<file path="src/rtl/mul_simple.sv">
// Unsigned multiplier built as a shift-and-add array with ripple-carry accumulation,
// exposing the combinational product and a one-cycle registered copy.
module mul_simple #(
    parameter int DATA_1_WIDTH = 8,
    parameter int DATA_2_WIDTH = 8,
    parameter int RES_WIDTH    = 16
) (
    input  logic                    clk,
    input  logic                    rst,
    input  logic [DATA_1_WIDTH-1:0] data_1,
    input  logic [DATA_2_WIDTH-1:0] data_2,
    output logic [RES_WIDTH-1:0]    result,
    output logic [RES_WIDTH-1:0]    result_q
);

    localparam int FULL_W = DATA_1_WIDTH + DATA_2_WIDTH;

    // Bit-serial full-adder chain; the carry out of the MSB can never be set
    // because every partial sum fits in FULL_W bits.
    function automatic logic [FULL_W-1:0] ripple_add(input logic [FULL_W-1:0] a,
                                                     input logic [FULL_W-1:0] b);
        logic [FULL_W-1:0] s;
        logic              c;
        c = 1'b0;
        for (int k = 0; k < FULL_W; k++) begin
            s[k] = a[k] ^ b[k] ^ c;
            c    = (a[k] & b[k]) | (c & (a[k] ^ b[k]));
        end
        return s;
    endfunction

    // Zero-extends or truncates the full product to the result width.
    function automatic logic [RES_WIDTH-1:0] fit_res(input logic [FULL_W-1:0] p);
        logic [FULL_W+RES_WIDTH-1:0] ext;
        ext = {{RES_WIDTH{1'b0}}, p};
        return ext[RES_WIDTH-1:0];
    endfunction

    logic [FULL_W-1:0] data_1_ext;
    logic [FULL_W-1:0] product;
    logic [RES_WIDTH-1:0] result_d;

    assign data_1_ext = {{DATA_2_WIDTH{1'b0}}, data_1};

    for (genvar i = 0; i < DATA_2_WIDTH; i++) begin : g_row
        logic [FULL_W-1:0] pp;
        logic [FULL_W-1:0] sum;

        assign pp = (data_1_ext & {FULL_W{data_2[i]}}) << i;

        if (i == 0) begin : g_first
            assign sum = pp;
        end else begin : g_rest
            assign sum = ripple_add(g_row[i-1].sum, pp);
        end
    end

    assign product  = g_row[DATA_2_WIDTH-1].sum;
    assign result_d = fit_res(product);
    assign result   = result_d;

    // Registered output stage
    always_ff @(posedge clk) begin
        if (rst) begin
            result_q <= '0;
        end else begin
            result_q <= result_d;
        end
    end

endmodule

</file>
<file path="config.mk">
export PLATFORM = asap7
export DESIGN_NAME = mul_simple
export DESIGN_NICKNAME = d
export VERILOG_FILES = /design/src/rtl/mul_simple.sv
export SDC_FILE = /design/constraint.sdc
export NUM_CORES = 1
export LEC_CHECK = 0
export BUFFER_PORTS_ARGS = -buffer_cell BUFx2_ASAP7_75t_R
export CAP_MARGIN = 20
export CORE_ASPECT_RATIO = 0.75
export CORE_UTILIZATION = 30
export CORNER = BC
export CTS_BUF_LIST = BUFx16f_ASAP7_75t_R
export DETAILED_ROUTE_END_ITERATION = 6
export PLACE_DENSITY = 0.61
export SLEW_MARGIN = 20
export SYNTH_ARGS = -nofsm -noshare
export SYNTH_HDL_FRONTEND = slang
export SYNTH_SLANG_ARGS = --single-unit
</file>
<file path="constraint.sdc">
# times in ps, capacitances in fF
create_clock -name clk -period 1220 [get_ports clk]
set_input_delay 244 -clock clk [delete_from_list [all_inputs] [get_ports clk]]
set_output_delay 244 -clock clk [all_outputs]
set_load 1 [all_outputs]
</file>
==> flow_summary.json, run 1 <==
{
  "status": "finished, violations left",
  "failed_checks": "setup timing",
  "synth_area_leaders": "FAx1 (30%), AND2x2 (17%), INVx1 (16%)",
  "finalCritPeriodShare_pct": 101,
  "wl_microns": 490,
  "drtIter0Drc": 58,
  "internal-power_uw": 195,
  "port_buffers": 49,
  "grt_pass1_vias": 2154,
  "die_area_sq_um": 149,
  "top_register": "result_q",
  "crit_type": "input pin to output port",
  "drt-m2-wl_microns": 215,
  "setup_viol": 1,
  "dp_hpwl_microns": 459,
  "synth_top_area_cell": "FAx1",
  "placed_cell_area_sq_um": 37.1,
  "fin_crit_ps": 1234,
  "drive_gt1_share_pct": 43.1,
  "clock_sinks": 16,
  "synth_fp_nets": 359,
  "antennaDiodeCount": 0,
  "slowest_delay_ps": 40,
  "synth-simple-area-share_pct": 27.8,
  "wire_per_inst_microns": 1.16,
  "vdd_ir_drop_max_mv": 2.01,
  "setup_slack_ps": -14.0,
  "seqPwrFrac_pct": 10.2,
  "synth_compound_area_share_pct": 4.62,
  "m4_length_microns": 42,
  "clock-root-buffer": "BUFx16f",
  "drt_drc_violations_left": 0,
  "cts_buffers": 3,
  "vias_per_cell": 4.83,
  "syn_area_per_cell_sq_um": 0.106,
  "dieHeight_microns": 10.8,
  "hold_viol": 0,
  "p_per_area_mw_per_mm2": 8950,
  "worstMarginPinSlew_ps": 48.3,
  "hold_class": "input pin to flop",
  "rows": 32,
  "ioPinCount": 50,
  "crit_family": "adder cells",
  "top_regs": "result_q (16)",
  "cts_buffer_depth": 2,
  "largest_reg_flops": 16,
  "p_leak_uw": 0.0277,
  "ys_seq_area_share_pct": 14.9,
  "timing.critical_path.required_ps": 976,
  "p_switching_uw": 156,
  "relSlewSlack_pct": 84.9,
  "design_area_sq_um": 39.2,
  "core-area_sq_um": 101,
  "initial_utilization_pct": 30.9,
  "synth_fa_ha_area_share_pct": 30.5,
  "swShare_pct": 44.4,
  "path_max_fanout": 2,
  "postCtsHoldBufs": 0,
  "crit_path_start_kind": "input pin",
  "critPathBufInv": 21,
  "ys_warn_count": 1,
  "ant_nets": 0,
  "ys_types": 25,
  "p_total_uw": 351,
  "syn_inst": 295,
  "cts_tree": "done",
  "track_usage_pct": 4.43,
  "critPathCaptureType": "output port",
  "ys_seq_elements": 16,
  "slowest_stage": "FAx1",
  "rsz0062_at_grt": "true",
  "grt_max_degree": 14,
  "die_x_microns": 13.8,
  "clock.fmax_mhz": 810,
  "syn2layout_area_growth_pct": 25.5,
  "h-tree-depth": 1,
  "first_pass_iters": 3,
  "cts.clk_slew.worst_paths_ps": 8,
  "synth_top_area_share_pct": 30.1,
  "fill_cells": 538,
  "final_util_pct": 38.7,
  "synth_comb_area_leader": "adder cells",
  "gp_congestion": 0.526,
  "drv_slew": 0,
  "maxCapViolCount": 0,
  "num_vias": 2048,
  "grt.overflow.total": 0,
  "num-nets-final": 425,
  "wl_m3_microns": 212,
  "synth_xor_area_share_pct": 2.66,
  "pwr-share-comb_pct": 80.9,
  "syn-cell-area_sq_um": 31.2,
  "clkPwrFrac_pct": 8.9,
  "grt_first_pass_wirelength_microns": 906,
  "worstPathArrival_ps": 990
}
[worst paths after layout]
path | start | end | slack (ps) | depth (start not counted)
setup / recovery | data_1[0] | result[14] | -14 | 42
hold / removal | rst | result_q[8] | 233 | 2
[layer usage]
layer / vias to the layer above / global-route usage [%] / share of wire [%]
M4: 19 / 1.52 / 8.6
M1: 824 / - / -
M7: - / 0 / 0
M6: 0 / 0 / 0
M2: 1115 / 10.7 / 44
M5: 0 / 1.35 / 3.9
M3: 90 / 8.11 / 43
[final cells by class]
class                           instances  area [sq um]  share of cell area [%]
Multi-Input combinational cell        154          20.5                    52.4
Clock buffer                            3         0.962                    2.45
Clock inverter                          1        0.0583                   0.149
Sequential cell                        16          4.67                    11.9
Inverter                              112          4.91                    12.5
Timing Repair Buffer                   74          6.21                    15.8
Tap cell                               64          1.87                    4.76
[cell usage after synthesis, drive strengths merged]
master and number:
AND2 62, AND3 10, AO21 1, AO22 1
AO221 1, AO32 1, AOI21 5, BUF 13
DFFHQN 16, FA 46, INV 112, MAJ 1
NAND2 5, NOR2 13, OA211 1, OAI21 1
OAI22 1, XNOR2 5
[kinds of logic after synthesis]
kind of cell	Yosys count
buffers and inverters	125
adders and majority gates	47
AOI/OAI and AO/OA	12
DFF	16
and+or+nand+nor	90
xor gates and xnor gates	5
[power by group through the flow]
stage / clock [uW] / combinational [uW] / sequential (uW)
after floorplan: 0 / 201 / 36.2
after global placement: 0 / 265 / 36.3
after detailed placement: 0 / 268 / 36.3
after CTS: 31.5 / 278 / 35.9
after global routing: 32.0 / 303 / 36.0
final: 31.2 / 284 / 35.8
[cells in the final DEF, fill, tap and decap left out]
cell	Yosys	final
FAx1	46	46
AND3x4	5	5
AOI21x1	5	5
INVx2	1	2
BUFx12f	0	2
BUFx3	3	30
AND3x1	5	5
OAI22x1	1	1
AO21x1	1	1
NOR2x2	4	4
BUFx2	7	42
AND2x4	0	1
XNOR2x1	2	2
DFFHQNx1	16	16
NOR2x1	9	9
XNOR2x2	3	3
INVx1	111	111
AO22x1	1	1
OA211x2	1	1
OAI21x1	1	1
MAJx2	1	1
AND2x2	62	61
AO221x1	1	1
BUFx16f	0	3
NAND2x1	5	5
AO32x1	1	1
[stage by stage]
| stage | hold WS, ps | setup WS, ps | TNS [ps] | instances |
|---|---|---|---|---|
| 2_1_floorplan | 260 | 0.463 | 0 | 295 |
| 3_3_place_gp | 262 | -29.5 | -36.3 | 413 |
| 3_5_place_dp | 263 | -41.6 | -70.5 | 413 |
| 4_1_cts | 232 | -22.9 | -25.2 | 421 |
| 5_1_grt | 234 | -64.1 | -146 | 424 |
| 6_report | 233 | -14.0 | -14.0 | 424 |
[what timing repair did]
action / CTS / global route
pin swaps: 1 / 1
gates resized for setup: 12 / 2
setup endpoints to repair: 3 / 4
setup buffers: 4 / 3
No activity file was read; power rests on OpenSTA's default activity.
==> run 2: changes to the inputs <==
- CORE_ASPECT_RATIO: 0.75 -> 2
- PLACE_DENSITY: 0.61 -> 0.51
- SKIP_CTS_REPAIR_TIMING: default -> 1
==> flow_summary.json, run 2 (synthesis gave the netlist of run 1 again) <==
{
  "status": "finished, violations left",
  "failed_checks": "setup timing",
  "wire_per_inst_microns": 1.08,
  "layout_common_cells": "INVx1 (111), AND2x2 (61), FAx1 (46), BUFx2 (42), BUFx3 (34)",
  "finalCritPeriodShare_pct": 102,
  "wl_m3_microns": 318,
  "port_buffers": 49,
  "track_usage_pct": 4.76,
  "drive_gt1_share_pct": 43.4,
  "worstPathArrival_ps": 995,
  "rsz0062_at_grt": "true",
  "drt_drc_violations_left": 0,
  "core-area_sq_um": 103,
  "vdd_ir_drop_max_mv": 1.17,
  "syn2layout_area_growth_pct": 29.5,
  "drv_slew": 0,
  "grt_first_pass_wirelength_microns": 946,
  "mostFrequentLayoutCell": "INVx1",
  "timing.hold.ws_ps": 234,
  "die_x_microns": 9.22,
  "p_switching_uw": 155,
  "worstMarginPinSlew_ps": 45.1,
  "vias_per_cell": 4.40,
  "pwr-share-comb_pct": 81.3,
  "top_register": "result_q",
  "maxCapViolCount": 0,
  "hold_viol": 0,
  "fin_crit_ps": 1239,
  "slowest_delay_ps": 40,
  "setup_tns_ps": -19.0,
  "gp_congestion": 0.499,
  "p_leak_uw": 0.0276,
  "place_ws_ps": -43.1,
  "num_vias": 2061,
  "largest_reg_flops": 16,
  "die_area_sq_um": 151,
  "grt_pass1_vias": 2402,
  "timing.critical_path.required_ps": 976,
  "clock-root-buffer": "BUFx16f",
  "grt_max_degree": 14,
  "crit_type": "input pin to output port",
  "h-tree-depth": 1,
  "p_per_area_mw_per_mm2": 8740,
  "rows": 53,
  "top_regs": "result_q (16)",
  "wl_microns": 506,
  "first_pass_iters": 2,
  "cts_tree": "done",
  "final_util_pct": 39.4,
  "dieHeight_microns": 16.4,
  "crit_path_start_kind": "input pin",
  "slowest_stage": "FAx1",
  "num-nets-final": 428,
  "ant_nets": 0,
  "grt.overflow.total": 0,
  "design_area_sq_um": 40.5,
  "clock.fmax_mhz": 807,
  "placed_cell_area_sq_um": 38.8,
  "critPathCaptureType": "output port",
  "clock_sinks": 16,
  "cts_buffer_depth": 2,
  "cts.clk_slew.worst_paths_ps": 7,
  "hold_class": "input pin to flop",
  "setup_slack_ps": -19.0,
  "antennaDiodeCount": 0,
  "seqPwrFrac_pct": 10.1,
  "cts_buffers": 3,
  "ioPinCount": 50,
  "m4_length_microns": 23,
  "internal-power_uw": 199,
  "initial_utilization_pct": 30.4,
  "relSlewSlack_pct": 85.9,
  "swShare_pct": 43.9,
  "dp_hpwl_microns": 496,
  "setup_viol": 1,
  "drtIter0Drc": 65,
  "clkPwrFrac_pct": 8.6,
  "drt-m2-wl_microns": 128,
  "path_max_fanout": 7
}
## run 2: cell types whose count changed in the layout (fill, tap and decap cells not counted), sizes merged
cell	previous run	this run
BUF	77	80
INV	113	112
## run 2: power by group through the flow
stage | registers [uW] | clock network (uW) | logic, uW
after floorplan | 36.2 | 0 | 201
after global placement | 36.3 | 0 | 275
after detailed placement | 36.4 | 0 | 277
after CTS | 35.9 | 30.7 | 277
after global routing | 36.0 | 31.4 | 307
final | 35.9 | 30.4 | 287
## run 2: layout make-up
type | count | area [sq um]
clock buffers | 3 | 0.962
fillers | 593 | 62.3
inverters | 112 | 4.91
multi-input cells | 154 | 20.5
flip-flops and latches | 16 | 4.67
well taps | 106 | 3.09
repair buffers | 77 | 6.30
## run 2: worst max-delay path, delay by kind of cell
family | cells | cell delay (ps)
adders and majority gates | 19 | 446
buffers and inverters | 21 | 268
and+or+nand+nor | 2 | 31
## run 2: per-stage QoR
step,std cells,total power [uW]
4_1_cts,464,343
3_3_place_gp,461,311
6_report,468,354
3_5_place_dp,461,313
2_1_floorplan,295,237
5_1_grt,468,374
## run 2: path summary, 6_finish.rpt
path	endpoint	start	cells past startpoint	slack, ps
worst max-delay path	result[14]	data_2[0]	42	-19
worst min-delay path	result_q[8]	rst	2	234
## run 2: routing by layer
metal	GRT usage, %	part of all wire, %	vias up
M1	-	-	830
M2	7.07	25	1135
M3	12.2	63	65
M4	1.23	4.5	31
M5	2.22	7.1	0
M6	0	0	0
M7	0	0	-
==> run 3: changes to the inputs <==
==> constraint.sdc (replaced) <==
# times in ps, capacitances in fF
create_clock -name clk -period 1220 [get_ports clk]
set_input_delay 183 -clock clk [delete_from_list [all_inputs] [get_ports clk]]
set_output_delay 183 -clock clk [all_outputs]
set_load 1 [all_outputs]
==> flow_summary.json, run 3 (synthesis gave the netlist of run 1 again) <==
{
  "critPathCaptureType": "output port",
  "wire_per_inst_microns": 1.15,
  "port_buffers": 49,
  "drt_drc_violations_left": 0,
  "dieHeight_microns": 16.4,
  "slowest_delay_ps": 46,
  "die_x_microns": 9.22,
  "rsz0062_at_grt": "false",
  "p_per_area_mw_per_mm2": 8450,
  "layout_common_cells": "INVx1 (111), AND2x2 (62), BUFx2 (49), FAx1 (46), DFFHQNx1 (16)",
  "ioPinCount": 50,
  "wl_microns": 509,
  "cts_buffer_depth": 2,
  "drtIter0Drc": 30,
  "vdd_ir_drop_max_mv": 1.19,
  "initial_utilization_pct": 30.4,
  "core-area_sq_um": 103,
  "relSlewSlack_pct": 81.5,
  "setup_tns_ps": 0,
  "hold_start": "rst",
  "crit_type": "input pin to output port",
  "grt_pass1_vias": 2232,
  "clock_sinks": 16,
  "grt.overflow.total": 0,
  "hold_class": "input pin to flop",
  "gp_congestion": 0.496,
  "multiInputGateArea_sq_um": 20.5,
  "fill_cells": 581,
  "p_leak_uw": 0.0252,
  "mostFrequentLayoutCell": "INVx1",
  "status": "complete, no violations",
  "fin_crit_ps": 1162,
  "syn2layout_area_growth_pct": 21.2,
  "cts_tree": "done",
  "cts_buffers": 3,
  "clock-root-buffer": "BUFx16f",
  "antennaDiodeCount": 0,
  "worstPathArrival_ps": 979,
  "grt_first_pass_wirelength_microns": 912,
  "timing.critical_path.required_ps": 1037,
  "rows": 53,
  "finalCritPeriodShare_pct": 95.3,
  "top_regs": "result_q (16)",
  "num_vias": 1986,
  "cts.clk_slew.worst_paths_ps": 7,
  "track_usage_pct": 4.68,
  "grt_max_degree": 14,
  "drv_slew": 0,
  "num-nets-final": 402,
  "worstMarginPinSlew_ps": 59.1,
  "crit_path_start_kind": "input pin",
  "hold_end": "result_q[8]",
  "seqCellArea_sq_um": 4.67,
  "largest_reg_flops": 16,
  "path_max_fanout": 3,
  "setup_viol": 0,
  "ant_nets": 0,
  "die_area_sq_um": 151,
  "vias_per_cell": 4.49,
  "top_register": "result_q",
  "hold-path-cell-count": 2,
  "h-tree-depth": 1,
  "hold_viol": 0,
  "first_pass_iters": 2,
  "dp_hpwl_microns": 498,
  "maxCapViolCount": 0,
  "p_total_uw": 320,
  "clock.fmax_mhz": 860,
  "slowest_stage": "FAx1",
  "drive_gt1_share_pct": 39.0
}
[run 3: changes by cell type in the layout (fill, tap and decap cells not counted), sizes merged]
cell,delta
BUF,-26
[run 3: worst max path at each step]
stage	from	end	slack, ps	cells after the start
6_report	data_2[0]	result[14]	58	42
3_3_place_gp	data_2[0]	result[14]	60	42
2_1_floorplan	data_2[0]	result[14]	102	41
3_5_place_dp	data_2[0]	result[14]	51	42
5_1_grt	data_2[0]	result[14]	8	42
4_1_cts	data_2[0]	result[14]	50	42
[run 3: final cells by class]
| class | count | share of cell area (%) |
|---|---|---|
| Multi-Input combinational cell | 154 | 54.1 |
| Inverter | 112 | 13.0 |
| Sequential cell | 16 | 12.3 |
| Timing Repair Buffer | 51 | 9.90 |
| Tap cell | 106 | 8.16 |
| Clock buffer | 3 | 2.54 |
[run 3: power by group]
group          total (uW)  switching (uW)  internal, uW
clock                30.2            7.83          22.4
sequential           35.9            1.59          34.3
combinational         254             140           114
total                 320             150           170
[run 3: through the flow]
step                      cells  setup WS [ps]  area [sq um]  utilization (%)  hold slack [ps]
final                       442           57.9          37.9             36.8              173
after global routing        442           7.67          37.9             36.8              174
after CTS                   442           50.4          37.9             36.8              172
after detailed placement    439           51.1          36.9             35.9              202
after global placement      439           60.4          36.9             35.9              203
after floorplan             295            102          31.2                -              199
[run 3: worst max-delay path: cells and delay by family]
family	cells	cell delay, ps
adder cells (fa/ha/maj)	19	478
buffers and inverters	21	278
AND/OR/NAND/NOR	2	36
[run 3: layer usage]
layer | vias to the layer above | wire [microns] | part of all wire [%] | global-route usage [%]
M6 | 0 | 0 | 0 | 0
M2 | 1115 | 123 | 24 | 6.39
M7 | - | 0 | 0 | 0
M3 | 63 | 323 | 63 | 12.4
M5 | 0 | 35 | 6.9 | 2.39
M4 | 32 | 26 | 5.1 | 1.12
M1 | 776 | - | - | -
